==> config.mk <==
export PLATFORM = asap7
export DESIGN_NAME = store_trace_buffer_flat
export DESIGN_NICKNAME = d
export VERILOG_FILES = /design/src/rtl/store_trace_buffer_if.sv /design/src/rtl/store_trace_buffer.sv /design/src/flat_wrapper.sv
export SDC_FILE = /design/constraint.sdc
export NUM_CORES = 1
export LEC_CHECK = 0
export BUFFER_PORTS_ARGS = -buffer_cell BUFx2_ASAP7_75t_R
export CAP_MARGIN = 20
export CORE_MARGIN = 1
export CORE_UTILIZATION = 41
export CORNER = WC
export DETAILED_ROUTE_END_ITERATION = 8
export PLACE_DENSITY_LB_ADDON = 0.3
export SYNTH_ARGS = -nofsm -noshare
export SYNTH_HDL_FRONTEND = slang
export SYNTH_SLANG_ARGS = --single-unit
==> constraint.sdc <==
# times in ps, capacitances in fF
create_clock -name clk -period 620 [get_ports clk]
set_clock_uncertainty 20 [all_clocks]
set_input_delay 93 -clock clk [delete_from_list [all_inputs] [get_ports clk]]
set_output_delay 93 -clock clk [all_outputs]
set_load 2 [all_outputs]
==> src/rtl/store_trace_buffer_if.sv <==
// Head-of-FIFO trace port of the store trace buffer.
// The buffer drives valid/payload; the consumer drives ready.
interface store_trace_buffer_if #(
    parameter int SEQ_W = 16
);
    logic             trace_valid;
    logic             trace_ready;
    logic [31:0]      trace_adr;
    logic [31:0]      trace_data;
    logic [SEQ_W-1:0] trace_seq;

    modport master (
        output trace_valid,
        output trace_adr,
        output trace_data,
        output trace_seq,
        input  trace_ready
    );

    modport slave (
        input  trace_valid,
        input  trace_adr,
        input  trace_data,
        input  trace_seq,
        output trace_ready
    );
endinterface

==> src/rtl/store_trace_buffer.sv <==
// Passive data-memory store monitor: timestamps stores into a FIFO,
// drains them over a valid/ready port and flags end-of-program.
module store_trace_buffer #(
    parameter int          DEPTH     = 8,
    parameter logic [31:0] DONE_ADR  = 32'd216,
    parameter logic [31:0] PASS_DATA = 32'd4140,
    parameter int          SEQ_W     = 16
) (
    input  logic                  clk,
    input  logic                  reset,
    input  logic                  MemWrite,
    input  logic [31:0]           DataAdr,
    input  logic [31:0]           WriteData,
    store_trace_buffer_if.master  trace,
    output logic                  overflow,
    output logic                  misaligned,
    output logic                  done,
    output logic                  pass,
    output logic [SEQ_W-1:0]      store_count
);
    localparam int AW = $clog2(DEPTH);

    logic [31:0]      adr_mem  [DEPTH];
    logic [31:0]      data_mem [DEPTH];
    logic [SEQ_W-1:0] seq_mem  [DEPTH];

    logic [AW:0]      wr_ptr;
    logic [AW:0]      rd_ptr;
    logic [SEQ_W-1:0] seq_q;
    logic             overflow_q;
    logic             misaligned_q;
    logic             done_q;
    logic             pass_q;

    logic empty;
    logic full;
    logic observe;
    logic pop;
    logic push;
    logic drop;

    assign empty = (wr_ptr == rd_ptr);
    // Same index with opposite wrap bits means the write side lapped the read side.
    assign full  = (wr_ptr[AW] != rd_ptr[AW]) &&
                   (wr_ptr[AW-1:0] == rd_ptr[AW-1:0]);

    assign observe = MemWrite && !done_q;
    assign pop     = !empty && trace.trace_ready;
    assign push    = observe && (!full || pop);
    assign drop    = observe && full && !pop;

    always_ff @(posedge clk) begin
        if (reset) begin
            wr_ptr       <= '0;
            rd_ptr       <= '0;
            seq_q        <= '0;
            overflow_q   <= 1'b0;
            misaligned_q <= 1'b0;
            done_q       <= 1'b0;
            pass_q       <= 1'b0;
        end else begin
            if (push) begin
                wr_ptr <= wr_ptr + 1'b1;
            end
            if (pop) begin
                rd_ptr <= rd_ptr + 1'b1;
            end
            if (observe) begin
                seq_q <= seq_q + 1'b1;
                if (drop) begin
                    overflow_q <= 1'b1;
                end
                if (DataAdr[1:0] != 2'b00) begin
                    misaligned_q <= 1'b1;
                end
                if (DataAdr == DONE_ADR) begin
                    done_q <= 1'b1;
                    pass_q <= (WriteData == PASS_DATA);
                end
            end
        end
    end

    // Storage needs no reset; the empty flag gates every read.
    always_ff @(posedge clk) begin
        if (!reset && push) begin
            adr_mem[wr_ptr[AW-1:0]]  <= DataAdr;
            data_mem[wr_ptr[AW-1:0]] <= WriteData;
            seq_mem[wr_ptr[AW-1:0]]  <= seq_q;
        end
    end

    always_comb begin
        trace.trace_valid = !empty;
        trace.trace_adr   = '0;
        trace.trace_data  = '0;
        trace.trace_seq   = '0;
        if (!empty) begin
            trace.trace_adr  = adr_mem[rd_ptr[AW-1:0]];
            trace.trace_data = data_mem[rd_ptr[AW-1:0]];
            trace.trace_seq  = seq_mem[rd_ptr[AW-1:0]];
        end
    end

    assign overflow    = overflow_q;
    assign misaligned  = misaligned_q;
    assign done        = done_q;
    assign pass        = pass_q;
    assign store_count = seq_q;
endmodule
==> src/flat_wrapper.sv <==
// flat-port wrapper written by rule: the top's interface ports become plain ports
module store_trace_buffer_flat 
#(
    parameter int          DEPTH     = 8,
    parameter logic [31:0] DONE_ADR  = 32'd216,
    parameter logic [31:0] PASS_DATA = 32'd4140,
    parameter int          SEQ_W     = 16
)
  (clk, reset, MemWrite, DataAdr, WriteData, overflow, misaligned, done, pass, store_count, trace_trace_valid, trace_trace_adr, trace_trace_data, trace_trace_seq, trace_trace_ready);
  store_trace_buffer_if #(.SEQ_W(SEQ_W)) trace_i ();
  input  logic clk;
  input  logic reset;
  input  logic MemWrite;
  input  logic [31:0] DataAdr;
  input  logic [31:0] WriteData;
  output logic overflow;
  output logic misaligned;
  output logic done;
  output logic pass;
  output logic [SEQ_W-1:0] store_count;
  output wire logic [$bits(trace_i.trace_valid)-1:0] trace_trace_valid;
  output wire logic [$bits(trace_i.trace_adr)-1:0] trace_trace_adr;
  output wire logic [$bits(trace_i.trace_data)-1:0] trace_trace_data;
  output wire logic [$bits(trace_i.trace_seq)-1:0] trace_trace_seq;
  input wire logic [$bits(trace_i.trace_ready)-1:0] trace_trace_ready;
  assign trace_trace_valid = trace_i.trace_valid;
  assign trace_trace_adr = trace_i.trace_adr;
  assign trace_trace_data = trace_i.trace_data;
  assign trace_trace_seq = trace_i.trace_seq;
  assign trace_i.trace_ready = trace_trace_ready;
  store_trace_buffer #(.DEPTH(DEPTH), .DONE_ADR(DONE_ADR), .PASS_DATA(PASS_DATA), .SEQ_W(SEQ_W)) u_core (.clk(clk), .reset(reset), .MemWrite(MemWrite), .DataAdr(DataAdr), .WriteData(WriteData), .trace(trace_i), .overflow(overflow), .misaligned(misaligned), .done(done), .pass(pass), .store_count(store_count));
endmodule
==> summary.md, run 1 <==
| Metric | Value |
|---|---|
| Syn Inst Count | 3626 |
| Routed Antenna Nets | 0 |
| CP arrival | 561 ps |
| Slowest CP cell | DFFHQNx3 |
| Nets | 3800 |
| Die height | 35.19 um |
| Status | finished, violations left |
| Pleak | 6367 nW |
| Fin crit period | 674.4 ps |
| Yosys warns | 1 |
| Vias | 31644 |
| Largest net degree at the start of global routing | 81 |
| Aggregate negative setup slack | -3167 ps |
| Critical Path RT | 507 ps |
| Peak supply drop | 2.176 mV |
| Top area cells in the synthesized netlist | DFFHQNx1, NAND2x1, AO21x1, OA211x2, OA21x2 |
| Routed wire length | 10.65 mm |
| Cell Rows | 122 |
| Synth Net Count | 3694 |
| Number of port buffers | 168 |
| Synth area leader | DFFHQNx1 |
| Synth Area per Inst | 0.1245 sq um |
| Vias per cell | 7.779 |
| Initial core utilization | 0.4134 |
| Fraction of layout cells with a size suffix above 1 | 0.3214 |
| Count of pins over their slew limit | 0 |
| DRC | 0 |
| Vias in the first global route | 27142 |
| Worst slew margin | 0.2653 |
| Post-route worst setup slack | -54.39 ps |
| Hold Crit Class | in -> reg |
| M4 wire length | 883 um |
| Dpl cell area | 459.2 sq um |
| Starting DRT DRC Count | 842 |
| CTS tree | done |
| Root Driver | BUFx8 |
| Worst Max-Slew Pin Slew | 235.1 ps |
| Post-route cell area | 492.6 sq um |
| Seq/Total Area, Yosys | 0.4333 |
| Worst path max stage delay | 111 ps |
| Syn-to-layout area delta | 9.093% |
| WL/cell | 2.619 um |
| CP dominant cell by count | BUFx12f |
| Bufs on Longest Clock Path | 3 |
| # diodes | 0 |
| Synth top area share | 0.4333 |
| Crit start category | flip-flop |
| Critical path endpoint category | output pin |
| Hold slack final | 10.78 ps |
| Inserted Clock Buffers | 40 |
| Total gr overflow | 0 |
| Failing checks | negative setup slack |
| PD cells | 6329 nW/um^2 |
| Synth cell types | 29 |
| Die width | 35.19 um |
| Period utilisation layout | 1.088 |
| Flops & latches, synth | 671 |
| Fin. Hold Viols | 0 |
| Setup violations, final | 80 |
| Critical-path cell list | BUFx6f -> BUFx12f -> BUFx12f -> OA211x2 -> OR3x1 -> AND3x1 -> BUFx2 |
| Final GP Congestion | 0.5436 |
| Unrepaired setup endpoints after global routing | yes |
| Max cap viols | 0 |
| Utilization after layout | 0.4510 |
| Drt first pass iters | 6 |
| Crit path kind | reg -> out |
| Crit-path max FO | 34 |
| H-tree Lvls | 2 |
| Post-Syn Area | 451.5 sq um |
| Routed length on M3 | 5.036 mm |
| Core footprint | 1092 sq um |
| Clock transition at path regs | 24 ps |
| First-pass GRT wire length | 15.68 mm |
| GRT Overall Usage | 0.09990 |
| Fmax | 1483 MHz |
| TritonCTS Sinks | 671 |
| I/O pins | 169 |
| M2 WL | 4.534 mm |
| Die area | 1238 sq um |
| Post-DP HPWL | 6.088 mm |
| Worst skew pair latency | 138 ps |
==> layer usage <==
layer	vias up	GRT usage	part of all wire
M1	12183	-	-
M2	17634	0.2557	0.43
M3	1640	0.1992	0.47
M4	187	0.01769	0.083
M5	0	0.01338	0.019
M6	0	0	0
M7	-	0	0
==> cell usage after synthesis <==
| cell type | number |
|---|---|
| NOR3x1 | 4 |
| OR5x1 | 12 |
| BUFx6f | 14 |
| AO21x1 | 451 |
| OA21x2 | 196 |
| NOR2x1 | 197 |
| OR2x2 | 4 |
| XOR2x1 | 1 |
| OA211x2 | 321 |
| AND2x2 | 206 |
| AND3x1 | 158 |
| XOR2x2 | 4 |
| OR3x1 | 173 |
| BUFx3 | 39 |
| OR4x1 | 16 |
| BUFx12f | 2 |
| AOI21x1 | 1 |
| OA31x2 | 1 |
| AND5x1 | 2 |
| AND4x2 | 1 |
| OAI21x1 | 6 |
| AND4x1 | 5 |
| NAND2x1 | 523 |
| XNOR2x2 | 12 |
| BUFx2 | 248 |
| BUFx4f | 2 |
| DFFHQNx1 | 671 |
| AND5x2 | 2 |
| INVx1 | 354 |
==> where the power goes <==
| part | switching, mW | total (mW) | internal [mW] |
|---|---|---|---|
| clock network | 0.357 | 0.811 | 0.454 |
| logic | 0.364 | 0.865 | 0.497 |
| registers | 0.109 | 1.44 | 1.33 |
==> state kept, by name, indices dropped and copies added (netlist names), 4 cells and up, named ones only <==
signal,flops
u_core.rd_ptr,4
u_core.wr_ptr,4
u_core.seq_mem,128
u_core.store_count,16
u_core.adr_mem,256
u_core.data_mem,256
==> cell usage in the layout, fill, tap and decap left out, types with 5 or more instances in the layout <==
| master | synthesis | routed |
|---|---|---|
| AND2x2 | 206 | 206 |
| AND3x1 | 158 | 143 |
| AND3x2 | 0 | 14 |
| AND4x1 | 5 | 5 |
| AO21x1 | 451 | 451 |
| BUFx10 | 0 | 11 |
| BUFx12f | 2 | 25 |
| BUFx16f | 0 | 45 |
| BUFx2 | 248 | 243 |
| BUFx3 | 39 | 46 |
| BUFx4f | 2 | 11 |
| BUFx5 | 0 | 14 |
| BUFx6f | 14 | 31 |
| BUFx8 | 0 | 6 |
| DFFHQNx1 | 671 | 668 |
| INVx1 | 354 | 352 |
| NAND2x1 | 523 | 522 |
| NOR2x1 | 197 | 197 |
| OA211x2 | 321 | 321 |
| OA21x2 | 196 | 196 |
| OAI21x1 | 6 | 6 |
| OR3x1 | 173 | 173 |
| OR4x1 | 16 | 16 |
| OR5x1 | 12 | 12 |
| XNOR2x2 | 12 | 12 |
==> cell type report <==
class                      instances  area [sq um]
fill                            5484         599.6
multi-input combinational       2296         216.5
sequential                       671         195.8
timing repair buffer             368         38.17
clock buffer                      69         17.28
inverter                         354         15.63
tap                              306         8.923
clock inverter                     3        0.2770
timing repair inverter             1       0.08748
==> stage by stage <==
step / instances / power [mW] / setup WS, ps
finish: 4068 / 3.118 / -54.39
global route: 4068 / 3.205 / -74.33
CTS: 4060 / 3.113 / -54.22
detailed placement: 3896 / 2.271 / 28.90
global placement: 3896 / 2.269 / 36.30
floorplan: 3626 / 2.137 / 125.8
==> critical path: cells and delay by family, from the launching register on <==
family / cells / cell delay [ps]
DFF: 1 / 111
buffers and inverters: 4 / 154
and+or+nand+nor: 2 / 77
AOI/OAI and AO/OA: 1 / 61
==> final timing paths <==
kind | slack, ps | depth (start not counted) | from | endpoint
worst max-delay path | -54 | 7 | flip-flop | trace_trace_adr[11]
worst min-delay path | 11 | 3 | WriteData[21] | u_core.data_mem[6][21]$_DFFE_PP_
worst max register to register | 29 | 6 | u_core.rd_ptr[1]$_SDFFE_PP0P_ | u_core.adr_mem[7][24]$_DFFE_PP_
worst min register to register | 77 | 2 | u_core.data_mem[3][11]$_DFFE_PP_ | u_core.data_mem[3][11]$_DFFE_PP_
==> timing repair <==
item                                    in CTS  in global routing
gates resized for setup                    145                 46
endpoints found under the hold margin      264                  7
pin swaps                                    0                  7
hold buffers                                65                  3
cloned                                      17                  5
endpoints found under the setup margin      81                 91
setup buffers                               10                  1
==> cells by family after synthesis <==
| group | count (synthesis) | synth area share |
|---|---|---|
| buf+inv | 659 | 0.08809 |
| xor+xnor | 17 | 0.006070 |
| compound gates | 976 | 0.2169 |
| flops | 671 | 0.4333 |
| simple gates | 1303 | 0.2556 |
Power figures use the tool's default switching activity.
==> run 2, diff against run 1 <==
--- a/config.mk
+++ b/config.mk
@@ -10,6 +10,7 @@
 export CORE_MARGIN = 1
 export CORE_UTILIZATION = 41
 export CORNER = WC
+export CTS_BUF_LIST = BUFx8_ASAP7_75t_R
 export DETAILED_ROUTE_END_ITERATION = 8
 export PLACE_DENSITY_LB_ADDON = 0.3
 export SYNTH_ARGS = -nofsm -noshare
==> constraint.sdc (replaced) <==
# times in ps, capacitances in fF
create_clock -name clk -period 820 [get_ports clk]
set_clock_uncertainty 20 [all_clocks]
set_input_delay 123 -clock clk [delete_from_list [all_inputs] [get_ports clk]]
set_output_delay 123 -clock clk [all_outputs]
set_load 2 [all_outputs]
==> run 2 against run 1 <==
Effect of this change:
- the run now ends clean
- total power fell by 26%
- wire length fell by 1.9%
- worst hold slack improved by 6.8 ps
- utilization fell by 1.5 points
- register-to-register slack improved by 100 ps
- non-clock buffer count fell by 130
- combinational power fell by 30%
- sequential power fell by 24%
- design area fell by 3.3%
- critical path type unchanged
- largest cell class unchanged
==> summary.md, run 2 (synthesis gave the netlist of run 1 again) <==
| Metric | Value |
|---|---|
| Critical-path cell list | BUFx8 -> BUFx3 -> OA211x2 -> OR3x1 -> AND3x1 -> BUFx2 |
| Cell depth of the worst flop-to-flop path | 6 (unchanged) |
| Number of port buffers | 168 (unchanged) |
| Commonest non-fill, non-tap cells in the layout | DFFHQNx1, NAND2x1, AO21x1 |
| WHS Path Cells | 2 (-1) |
| Clock transition at path regs | 22 ps (-2 ps) |
| Initial core utilization | 0.4134 (unchanged) |
| Crit-path max FO | 125 (+270%) |
| Clock network fraction of design power | 0.264 (+0.004) |
| Crit path kind | reg -> out |
| Die width | 35.19 um (unchanged) |
| H-tree Lvls | 3 (+1) |
| Max cap viols | 0 (unchanged) |
| Top delay family on crit path | buffers and inverters |
| Levels on crit path | 6 (-1) |
| Worst skew pair latency | 137 ps (about the same) |
| M4 wire length | 856 um (-3.1%) |
| Root Driver | BUFx8 |
| Critical Path RT | 677 ps (+170 ps) |
| Peak supply drop | 2.056 mV (-5.5%) |
| Pwr Total | 2.303 mW (-26%) |
| Logic gate share of total power | 0.261 (-0.016) |
| First-pass GRT wire length | 15.49 mm (-1.2%) |
| M2 WL | 4.498 mm (-0.79%) |
| Bufs on Longest Clock Path | 3 (unchanged) |
| Critical path endpoint category | output pin |
| Fraction of layout cells with a size suffix above 1 | 0.2980 (-0.02334) |
| # placed instances | 3863 (-0.85%) |
| Hold Crit Class | in -> reg |
| Fin crit period | 792.6 ps |
| Die height | 35.19 um (unchanged) |
| Largest net degree at the start of global routing | 126 (+56%) |
| DRC | 0 (unchanged) |
| PD cells | 4835 nW/um^2 (-24%) |
| Crit start category | flip-flop |
| Final GP Congestion | 0.5457 (+0.39%) |
| Bufs and invs on worst path | 3 (-1) |
| Inserted Clock Buffers | 85 (+110%) |
| Status | finished clean |
| Core footprint | 1092 sq um (unchanged) |
| Sequential power share | 0.474 (+0.011) |
| CTS tree | done |
| Worst Max-Slew Pin Slew | 253.8 ps (+18.74 ps) |
| Unrepaired setup endpoints after global routing | yes |
| Setup violations, final | 0 (-100%) |
| Routed wire length | 10.45 mm (-1.9%) |
| Finished Layout Cells | 4017 (-1.3%) |
| # diodes | 0 (unchanged) |
| Pleak | 5897 nW (-7.4%) |
| Routed length on M3 | 4.836 mm (-4.0%) |
| Worst slew margin | 0.2068 (-0.05855) |
| Internal | 1.672 mW (-27%) |
| TritonCTS Sinks | 671 (unchanged) |
| Routed Antenna Nets | 0 (unchanged) |
| Starting DRT DRC Count | 690 (-18%) |
| Nets | 3714 (-2.3%) |
| Count of pins over their slew limit | 0 (unchanged) |
| WL/cell | 2.601 um (-0.70%) |
| Vias per cell | 7.751 (-0.35%) |
| GRT Overall Usage | 0.09933 (-0.0005734) |
| Psw | 625.4 uW (-25%) |
| Total gr overflow | 0 (unchanged) |
| Period utilisation layout | 0.9666 |
| Fmax | 1262 MHz |
| Switching Share | 0.2715 (+0.005431) |
| Slowest CP cell | DFFHQNx3 |
| Most common cell after layout, fill and taps aside | DFFHQNx1 |
| Vias | 31137 (-1.6%) |
| Worst path max stage delay | 116 ps (+5 ps) |
| Post-DP HPWL | 6.000 mm (-1.4%) |
| CP arrival | 650 ps (+88 ps) |
| Fin. Hold Viols | 0 (unchanged) |
| I/O pins | 169 (unchanged) |
| Syn-to-layout area delta | 5.508% |
| Vias in the first global route | 27054 (-0.32%) |
| Cell Rows | 122 (unchanged) |
| Die area | 1238 sq um (unchanged) |
| Drt first pass iters | 4 (-2) |
## run 2: cell count changes in the layout (fill, tap and decap cells not counted), moves of 12 or more
cell / before / now
AND3x1: 143 / 158
AND3x2: 14 / 0
BUFx12f: 25 / 0
BUFx16f: 45 / 0
BUFx2: 243 / 188
BUFx3: 46 / 14
BUFx6f: 31 / 19
BUFx8: 6 / 100
INVx1: 352 / 388
## run 2: cell type report
cell class,count,area [sq um]
tap,306,8.923
fill,5559,615.7
clock buffer,98,17.15
clock inverter,54,3.120
sequential,671,195.8
timing repair buffer,238,19.80
inverter,354,15.57
multi-input combinational,2296,216.1
## run 2: timing repair
action                                  4_1_cts  5_1_grt
setup buffers                                 0        2
hold buffers                                  0        0
endpoints found under the setup margin       19       37
resized for setup                             1        4
## run 2: worst reg2reg max path: stages (launching register included)
cell      delay [ps]
DFFHQNx1         144
XOR2x2            64
OR5x1            115
BUFx2             89
NAND2x1           39
BUFx5            104
AO21x1            83
## run 2: worst paths after layout
check	startpoint	endpoint	slack, ps
worst max register to register	u_core.wr_ptr[0]$_SDFFE_PP0P_	u_core.adr_mem[3][21]$_DFFE_PP_	133
worst min-delay path	DataAdr[8]	u_core.adr_mem[2][8]$_DFFE_PP_	18
worst min register to register	u_core.data_mem[3][20]$_DFFE_PP_	u_core.data_mem[3][20]$_DFFE_PP_	77
worst max-delay path	flip-flop	trace_trace_data[26]	27
## run 2: per-layer routing
metal  up-vias  global-route usage  share of wire
M1       12045                   -              -
M2       17331              0.2499           0.43
M3        1525              0.1942           0.46
M4         234             0.02079          0.082
M5           2             0.02010          0.024
M6           0                   0              0
M7           -                   0              0
## run 2: power groups by stage
stage          combinational (mW)  clock, mW  sequential [mW]
2_1_floorplan               0.508          0             1.11
3_3_place_gp                0.597          0             1.12
3_5_place_dp                0.598          0             1.12
4_1_cts                     0.602      0.613             1.09
5_1_grt                     0.633      0.641             1.10
6_report                    0.602      0.609             1.09
## run 2: per-stage QoR
step | utilization | cell area [sq um] | TNS (ps) | hold slack (ps) | setup WS (ps)
after floorplan | - | 451.5 | 0 | 74.63 | 295.8
after global placement | 0.4173 | 455.8 | 0 | 76.24 | 134.5
after detailed placement | 0.4173 | 455.8 | 0 | 76.32 | 130.4
after CTS | 0.4359 | 476.0 | 0 | 7.196 | 5.406
after global routing | 0.4362 | 476.4 | -13.40 | 6.586 | -4.193
final | 0.4362 | 476.4 | 0 | 17.60 | 27.42
